===== config.mk =====
export PLATFORM = asap7
export DESIGN_NAME = vector_range_compactor
export DESIGN_NICKNAME = d
export VERILOG_FILES = /design/src/rtl/vrc_pkg.sv /design/src/rtl/vrc_next_set.sv /design/src/rtl/vector_range_compactor.sv
export SDC_FILE = /design/constraint.sdc
export NUM_CORES = 1
export LEC_CHECK = 0
export BUFFER_PORTS_ARGS = -buffer_cell BUFx2_ASAP7_75t_R
export CAP_MARGIN = 5
export CORE_ASPECT_RATIO = 1.5
export CORE_MARGIN = 2
export CORE_UTILIZATION = 40
export CORNER = BC
export CTS_CLUSTER_SIZE = 40
export DETAILED_ROUTE_END_ITERATION = 7
export GPL_TIMING_DRIVEN = 0
export PLACE_DENSITY = 0.73
export SETUP_SLACK_MARGIN = 2.0
export SYNTH_ARGS = -nofsm -noshare
export SYNTH_HDL_FRONTEND = slang
export SYNTH_SLANG_ARGS = --single-unit

===== constraint.sdc =====
# times in ps, capacitances in fF
create_clock -name clock -period 600 [get_ports clock]
set_input_delay 180 -clock clock [delete_from_list [all_inputs] [get_ports clock]]
set_output_delay 180 -clock clock [all_outputs]
set_load 5 [all_outputs]

===== src/rtl/vrc_pkg.sv =====
// vrc_pkg: shared defaults and types for vector_range_compactor.
package vrc_pkg;

    localparam int unsigned VRC_N_ELEM = 12;
    localparam int unsigned VRC_DATA_W = 8;
    localparam int unsigned VRC_IDX_W  = 4;

    typedef enum logic {
        IDLE   = 1'b0,
        STREAM = 1'b1
    } state_t;

    typedef logic [VRC_DATA_W-1:0] elem_t;

endpackage


===== src/rtl/vrc_next_set.sv =====
// vrc_next_set: finds the lowest set mask bit at or above a start index.
module vrc_next_set
    import vrc_pkg::*;
#(
    parameter int unsigned N_ELEM = VRC_N_ELEM,
    parameter int unsigned IDX_W  = VRC_IDX_W
) (
    input  logic [N_ELEM-1:0] i_mask,
    input  logic [IDX_W-1:0]  i_start,
    output logic [IDX_W-1:0]  o_idx,
    output logic              o_none
);

    always_comb begin
        o_idx  = '0;
        o_none = 1'b1;
        // Scan downward so the lowest qualifying index is the final assignment.
        for (int unsigned i = N_ELEM; i > 0; i--) begin
            if (i_mask[i-1] && ((i - 1) >= 32'(i_start))) begin
                o_idx  = IDX_W'(i - 1);
                o_none = 1'b0;
            end
        end
    end

endmodule


===== src/rtl/vector_range_compactor.sv =====
// vector_range_compactor: streams the in-range elements of each checked vector.
// Optional VRC_PREFETCH_EN adds a second holding register for back-to-back vectors.
module vector_range_compactor
    import vrc_pkg::*;
#(
    parameter int unsigned N_ELEM = VRC_N_ELEM,
    parameter int unsigned DATA_W = VRC_DATA_W,
    parameter int unsigned IDX_W  = VRC_IDX_W
) (
    input  logic                       clock,
    input  logic                       reset,
    input  logic                       in_valid,
    output logic                       in_ready,
    input  logic [N_ELEM*DATA_W-1:0]   in_vector,
    input  logic [N_ELEM-1:0]          in_error,
    output logic                       out_valid,
    input  logic                       out_ready,
    output logic [DATA_W-1:0]          out_data,
    output logic [IDX_W-1:0]           out_index,
    output logic                       out_last,
    output logic [IDX_W-1:0]           err_count,
    output logic                       vec_done,
    output logic                       all_err
);

    state_t                     r_state;
    logic [N_ELEM*DATA_W-1:0]   r_buf;
    logic [N_ELEM-1:0]          r_mask;
    logic [IDX_W-1:0]           r_ptr;
    logic [IDX_W-1:0]           r_nxt;
    logic [IDX_W-1:0]           r_err_count;
    logic [DATA_W-1:0]          r_out_data;
    logic                       r_out_valid;
    logic                       r_out_last;
    logic                       r_vec_done;
    logic                       r_all_err;

`ifdef VRC_PREFETCH_EN
    logic [N_ELEM*DATA_W-1:0]   r_hold_vec;
    logic [N_ELEM-1:0]          r_hold_mask;
    logic [IDX_W-1:0]           r_hold_err;
    logic                       r_hold_full;
    logic                       r_pend_allerr;
`endif

    logic                       w_in_ready;
    logic                       w_accept;
    logic                       w_beat;
    logic                       w_fin;
    logic                       w_load;
    logic [IDX_W-1:0]           w_in_popcnt;
    logic [N_ELEM*DATA_W-1:0]   w_ld_vec;
    logic [N_ELEM-1:0]          w_ld_mask;
    logic [IDX_W-1:0]           w_ld_err;
    logic [IDX_W-1:0]           w_first_idx;
    logic                       w_first_none;
    logic [N_ELEM*DATA_W-1:0]   w_cur_buf;
    logic [N_ELEM-1:0]          w_cur_mask;
    logic [IDX_W-1:0]           w_cur_idx;
    logic [IDX_W-1:0]           w_nxt_start;
    logic [IDX_W-1:0]           w_nxt_idx;
    logic                       w_nxt_none;
    logic [DATA_W-1:0]          w_cur_data;

    always_comb begin
        w_in_popcnt = '0;
        for (int unsigned i = 0; i < N_ELEM; i++) begin
            w_in_popcnt = w_in_popcnt + IDX_W'(in_error[i]);
        end
    end

    always_comb begin
        w_in_ready = 1'b0;
        if (!reset) begin
            case (r_state)
`ifdef VRC_PREFETCH_EN
                IDLE:    w_in_ready = !r_pend_allerr;
                STREAM:  w_in_ready = !r_hold_full;
`else
                IDLE:    w_in_ready = 1'b1;
                STREAM:  w_in_ready = 1'b0;
`endif
                default: w_in_ready = 1'b0;
            endcase
        end
    end

    assign w_accept = in_valid && w_in_ready;
    assign w_beat   = r_out_valid && out_ready;
    assign w_fin    = w_beat && r_out_last;

`ifdef VRC_PREFETCH_EN
    // A held vector takes priority; otherwise an accept on the final beat loads directly.
    assign w_ld_vec  = r_hold_full ? r_hold_vec  : in_vector;
    assign w_ld_mask = r_hold_full ? r_hold_mask : ~in_error;
    assign w_ld_err  = r_hold_full ? r_hold_err  : w_in_popcnt;
    assign w_load    = (w_accept && (r_state == IDLE)) || (w_fin && (r_hold_full || w_accept));
`else
    assign w_ld_vec  = in_vector;
    assign w_ld_mask = ~in_error;
    assign w_ld_err  = w_in_popcnt;
    assign w_load    = w_accept;
`endif

    vrc_next_set #(
        .N_ELEM (N_ELEM),
        .IDX_W  (IDX_W)
    ) u_first (
        .i_mask  (w_ld_mask),
        .i_start ('0),
        .o_idx   (w_first_idx),
        .o_none  (w_first_none)
    );

    // The pointer that becomes current this edge, and the lookup above it that
    // yields both the following pointer and the last flag.
    assign w_cur_buf   = w_load ? w_ld_vec    : r_buf;
    assign w_cur_mask  = w_load ? w_ld_mask   : r_mask;
    assign w_cur_idx   = w_load ? w_first_idx : r_nxt;
    assign w_nxt_start = w_cur_idx + 1'b1;

    vrc_next_set #(
        .N_ELEM (N_ELEM),
        .IDX_W  (IDX_W)
    ) u_next (
        .i_mask  (w_cur_mask),
        .i_start (w_nxt_start),
        .o_idx   (w_nxt_idx),
        .o_none  (w_nxt_none)
    );

    always_comb begin
        w_cur_data = '0;
        for (int unsigned i = 0; i < N_ELEM; i++) begin
            if (w_cur_idx == IDX_W'(i)) begin
                w_cur_data = w_cur_buf[i*DATA_W +: DATA_W];
            end
        end
    end

    always_ff @(posedge clock or posedge reset) begin
        if (reset) begin
            r_state       <= IDLE;
            r_buf         <= '0;
            r_mask        <= '0;
            r_ptr         <= '0;
            r_nxt         <= '0;
            r_err_count   <= '0;
            r_out_data    <= '0;
            r_out_valid   <= 1'b0;
            r_out_last    <= 1'b0;
            r_vec_done    <= 1'b0;
            r_all_err     <= 1'b0;
`ifdef VRC_PREFETCH_EN
            r_hold_vec    <= '0;
            r_hold_mask   <= '0;
            r_hold_err    <= '0;
            r_hold_full   <= 1'b0;
            r_pend_allerr <= 1'b0;
`endif
        end else begin
            r_vec_done <= 1'b0;
            r_all_err  <= 1'b0;

            if (w_fin) begin
                r_vec_done  <= 1'b1;
                r_state     <= IDLE;
                r_out_valid <= 1'b0;
                r_out_last  <= 1'b0;
            end else if (w_beat) begin
                r_ptr      <= w_cur_idx;
                r_nxt      <= w_nxt_idx;
                r_out_data <= w_cur_data;
                r_out_last <= w_nxt_none;
            end

`ifdef VRC_PREFETCH_EN
            if (r_pend_allerr) begin
                r_pend_allerr <= 1'b0;
                r_all_err     <= 1'b1;
                r_vec_done    <= 1'b1;
            end
            if (w_accept && (r_state == STREAM) && !w_fin) begin
                r_hold_vec  <= in_vector;
                r_hold_mask <= ~in_error;
                r_hold_err  <= w_in_popcnt;
                r_hold_full <= 1'b1;
            end
            if (w_fin && r_hold_full) begin
                r_hold_full <= 1'b0;
            end
`endif

            if (w_load) begin
                r_buf       <= w_ld_vec;
                r_mask      <= w_ld_mask;
                r_err_count <= w_ld_err;
                if (w_first_none) begin
                    r_state     <= IDLE;
                    r_out_valid <= 1'b0;
                    r_out_last  <= 1'b0;
`ifdef VRC_PREFETCH_EN
                    // The streamed vector already owns this edge's vec_done; defer by one.
                    if (w_fin) begin
                        r_pend_allerr <= 1'b1;
                    end else begin
                        r_all_err  <= 1'b1;
                        r_vec_done <= 1'b1;
                    end
`else
                    r_all_err  <= 1'b1;
                    r_vec_done <= 1'b1;
`endif
                end else begin
                    r_state     <= STREAM;
                    r_out_valid <= 1'b1;
                    r_ptr       <= w_cur_idx;
                    r_nxt       <= w_nxt_idx;
                    r_out_data  <= w_cur_data;
                    r_out_last  <= w_nxt_none;
                end
            end
        end
    end

    assign in_ready  = w_in_ready;
    assign out_valid = r_out_valid;
    assign out_data  = r_out_data;
    assign out_index = r_ptr;
    assign out_last  = r_out_last;
    assign err_count = r_err_count;
    assign vec_done  = r_vec_done;
    assign all_err   = r_all_err;

endmodule


# Yosys cells after proc, flatten, opt, wreduce, memory -nomap -nowiden
# Cells that the tools add are included.
[totals]
inputBits = 112
ff_bits = 132
[classes]
reduce_logical = 18
eq_ne = 11
magnitude_cmp = 12
addsub = 12
n_mux = 89
bitwise_logic = 2
[ops]
columns = ["operator", "count"]
rows = [
  ["4-bit 2-to-1 mux", 33],
  ["8-bit 2-to-1 mux", 16],
  ["96-bit 2-to-1 mux", 1],
  ["1-bit 2-to-1 mux", 37],
  ["4-bit by 1-bit adder with 4-bit output", 8],
  ["4-bit by 3-bit == test with 1-bit output, second input constant", 4],
  ["4-bit == test, second input constant", 4],
  ["3-bit by 4-bit >= comparator with 1-bit output, first input constant", 4],
  ["4-bit >= comparator, first input constant", 4],
  ["1-bit logical AND", 15],
  ["12-bit 2-to-1 mux", 1],
  ["12-bit inverter", 1],
  ["4-bit by 2-bit == test with 1-bit output, second input constant", 2],
  ["1-bit by 4-bit >= comparator with 1-bit output, first input constant", 2],
  ["2-bit by 4-bit >= comparator with 1-bit output, first input constant", 2],
  ["3-bit by 1-bit adder with 4-bit output", 1],
  ["4-bit by 1-bit adder with 4-bit output, second input constant", 1],
  ["4-bit by 1-bit == test with 1-bit output, second input constant", 1],
  ["4-bit logical NOT", 1],
  ["2-bit by 1-bit adder with 3-bit output", 1],
  ["3-bit nonzero test", 1],
  ["1-bit by 1-bit adder with 2-bit output", 1],
  ["1-bit one-hot mux with 2 select lines", 1],
  ["2-bit nonzero test", 1],
  ["1-bit inverter", 1],
]

# Logic depth before layout (Yosys ltp)
[logic_depth]
word_depth = 33
mapped_depth = 13

# By module
# Synthesis repeated with hierarchy kept, for this count alone.
[unflattened]
hier_cells = 849
area_unflattened_um2 = 115.940
[by_module_without_submodules]
columns = ["module", "area_per_inst_um2", "seq_area_each_um2", "n_inst", "cells_per_inst"]
rows = [
  ["vector_range_compactor", 104.859, 50.039, 1, 735],
  ["vrc_next_set", 5.540, 0.000, 2, 57],
]

# Worst setup path after synthesis
# OpenSTA, ideal clock, no wires.
[synth_path]
path_type = "input-to-output"
startpoint = "input port reset"
endpoint = "output port in_ready"
n_path_buf = 0
slack_ps = 48.0
arrival_ps = 372.0
path_stages = 2
required_time_ps = 420.0
cell_sequence = "INVx2 AND2x2"
[synth_between]
elab_chain_len = 1
[synth_lines]
columns = ["item", "line", "rtl"]
rows = [
  ["from (decl)", "vector_range_compactor.sv:11", "input logic reset,"],
  ["1-bit 2-to-1 mux", "vector_range_compactor.sv:74", "if (!reset) begin"],
  ["to (decl)", "vector_range_compactor.sv:13", "output logic in_ready,"],
]
# Every way passes these cells.

# Worst setup path in the final report
# Same ends and word-level chain as after synthesis.

==> run metrics <==
row cnt=a little over 70; hpwl dp=2180 microns; total setup buffers inserted after CTS=0; RR Endpoint=out_data[3]; register area share after synthesis=around 50%; DRT Pass-1 Iters=4; Cell Pwr Density=approximately 14,000 nW/um^2; CTS Hold Bufs=0; proportion of layout cells with a drive suffix above 1=a little over 30%; Crit Path Class=in2out; Worst Hold Endpoint=r_mask[4]; I/O pin total=about 130; share of Yosys cell area claimed by the top area cell type=50.0%; Sw Share=between 30% and 40%; Synth Cell Area=approximately 100 sq um; final worst slack=around 99 ps; compound-gate portion of the synthesized area=between 20% and 30%; cells after synthesis=657; Die Wd=around 17 microns; drt drc=0; synthesis warning total=1; Wirelength per Cell=2.48 microns; n_diodes=0; Netlist cell types=43; CTS Buf Count=17; nets=~1,100; Synth Flop Type=DFFASRHQNx1; M4 WL=between 200 and 300 microns; Int Pwr=around 1.1 mW; Initial DRC Count=around 150; clk root buf=BUFx4; Layout Area Growth over Synthesis=25.6%; syn avg cell area=~0.15 sq um; most frequent cells in the layout=BUFx2 (157), DFFASRHQNx1 (132), TIEHIx1 (132), AO21x1 (116), NOR2x1 (103); MaxCap Viol Count=0; Placer Congestion=0.574; post_cts resized=0; clock sink total=between 100 and 150; worst clock skew=3.48 ps; Crit. End Element=primary output; Initial Util=between 40% and 50%; vias in the first global route=7,184; Switch Pwr=~580 uW; sequential share of power=a little over a third; Clock power frac=between 20% and 30%; Final setup viols=0; crit-path max FO=45; CTS tree=built; synth top area cells=DFFASRHQNx1 (50%), AO21x1 (10%), NOR2x1 (9.0%), AO221x1 (3.1%), OA21x2 (3.0%); largest net degree at the start of global routing=57; PortBufs=132; GRT Total Usage=8.19%; post-route minimum period=approximately 500 ps; Setup WS pre-CTS=roughly 51 ps; Rel. slew slack=66.5%; status=finished clean; RSZ-0062 raised after global routing=false; Synth Register Bits=132; routed wl M3=around 1400 microns; core area=246 sq um; reg-to-reg slack, setup=a little under 300 ps; Clock Latency Late Sink=65 ps; clock buffer depth=2; FILL cells=about 1,300; HP Class=reg2reg; Via density=between 6 and 7; setup TNS=0 ps; Finished Layout Cells=1,096; overall via count from detail_route=roughly 7,600; Startpoint Class=primary input; Post-synth ARST share=100%; worst path arrival time=between 300 and 400 ps; Chip Height=around 23 microns; gr ovfl total=0; Slew Viols, Final=0; r2r startpoint=out_valid; first-pass GRT wire length=4000 microns; Fmax achieved=between 1.5 and 2 GHz; Placed Cells=1,064; area share of fa/ha/maj cells after synthesis=roughly 1.6%; Synth area leader=DFFASRHQNx1; largest family of logic cells by synthesized area=compound AO/OA/AOI/OAI gates; Routed M2 length=roughly 830 microns; period utilisation layout=about 84%; cell depth of the worst flop-to-flop path=11; die area=~400 sq um; area share of and/or/nand/nor cells after synthesis=between 10% and 20%; Peak VDD IR=around 3.2 mV; CTS H-tree depth=4; Final Cell Area=126 sq um; commonest non-fill, non-tap cell in the layout=BUFx2; combinational cell fraction of total power=approximately 42%; Post-Place Cell Area=around 120 sq um; Fin. Hold Viols=0; Pleak=between 50 and 60 nW; Final Power=roughly 1.7 mW; worst slew pin tran=about 110 ps; hold path cells=1; WL final=around 2700 microns; min-delay src=r_mask[4]; clock-pin slew on the worst setup and hold paths=roughly 11 ps; XOR/XNOR Fraction of Synth Area=0.321%; worst path required time=420 ps; antenna-violating nets left=0
[routing by layer]
metal	vias up	track usage, %	share of wire (%)
M1	2723	-	-
M2	4202	15.1	31
M3	527	18.0	53
M4	132	2.67	9.5
M5	10	3.93	6.5
M6	2	0	0.037
M7	-	0.0562	0.037
[synth_stat cells, types with 2 or more instances]
master,count
OA21x2,29
BUFx2,25
OA22x2,5
FAx1,8
AOI21x1,7
AO32x1,11
OR2x2,5
OAI21x1,5
OA211x2,3
AO222x2,4
AND2x2,23
NOR2x1,103
OA33x2,4
AO22x2,2
AO221x1,21
OAI22x1,3
INVx1,49
OA31x2,2
BUFx3,8
BUFx6f,3
AO21x1,116
OR4x1,6
DFFASRHQNx1,132
AO211x2,2
NAND2x1,25
OR3x1,9
AND3x1,9
XNOR2x2,2
AO22x1,12
AND4x1,10
AND3x2,2
[power by group through the flow]
stage | logic (mW) | registers (mW) | clock network [mW]
2_1_floorplan | 0.586 | 0.620 | 0
3_3_place_gp | 0.701 | 0.624 | 0
3_5_place_dp | 0.709 | 0.625 | 0
4_1_cts | 0.712 | 0.618 | 0.371
5_1_grt | 0.741 | 0.623 | 0.381
6_report | 0.716 | 0.617 | 0.369
[cells by family after synthesis]
logic type / after synthesis
other: 1
buffers and inverters: 87
xor gates and xnor gates: 2
DFF: 132
adders and majority gates: 8
and+or+nand+nor: 197
AOI/OAI and AO/OA: 230
[worst max-delay path by stage]
stage / startpoint / slack (ps) / end / cells past startpoint
after floorplan: reset / 48 / in_ready / 2
after global placement: reset / -36 / out_data[6] / 10
after detailed placement: in_error[1] / 51 / err_count[2] / 12
after CTS: reset / 103 / in_ready / 5
after global routing: in_error[1] / 90 / err_count[2] / 12
final: reset / 99 / in_ready / 5
[critical path, cell delays in order]
cell and delay, ps:
BUFx2 17, INVx3 37, BUFx16f 31, AND2x2 22, BUFx2 19
[through the flow]
stage | hold WS, ps | utilization [%]
floorplan | 36.4 | -
global placement | 37.8 | 48.5
detailed placement | 38.9 | 48.8
CTS | 39.1 | 51.0
global route | 40.0 | 51.0
finish | 39.5 | 51.0
[cell type report]
cell class / instances / area [sq um] / share of cell area, %
buffer: 36 / 2.96 / 2.36
tap: 142 / 4.14 / 3.30
tie: 132 / 5.77 / 4.60
multi-input combinational: 437 / 44.7 / 35.6
clock inverter: 9 / 0.773 / 0.615
inverter: 51 / 2.32 / 1.85
sequential: 132 / 50.0 / 39.8
timing repair buffer: 134 / 10.3 / 8.17
clock buffer: 23 / 4.65 / 3.70
[flip-flops by register name, summed over array words and instances, names as in the netlist]
name and cells:
r_nxt 4, out_valid 1, vec_done 1, all_err 1
out_index 4, out_data 8, r_mask 12, r_buf 96
out_last 1, err_count 4
No activity file was read; power rests on OpenSTA's default activity.
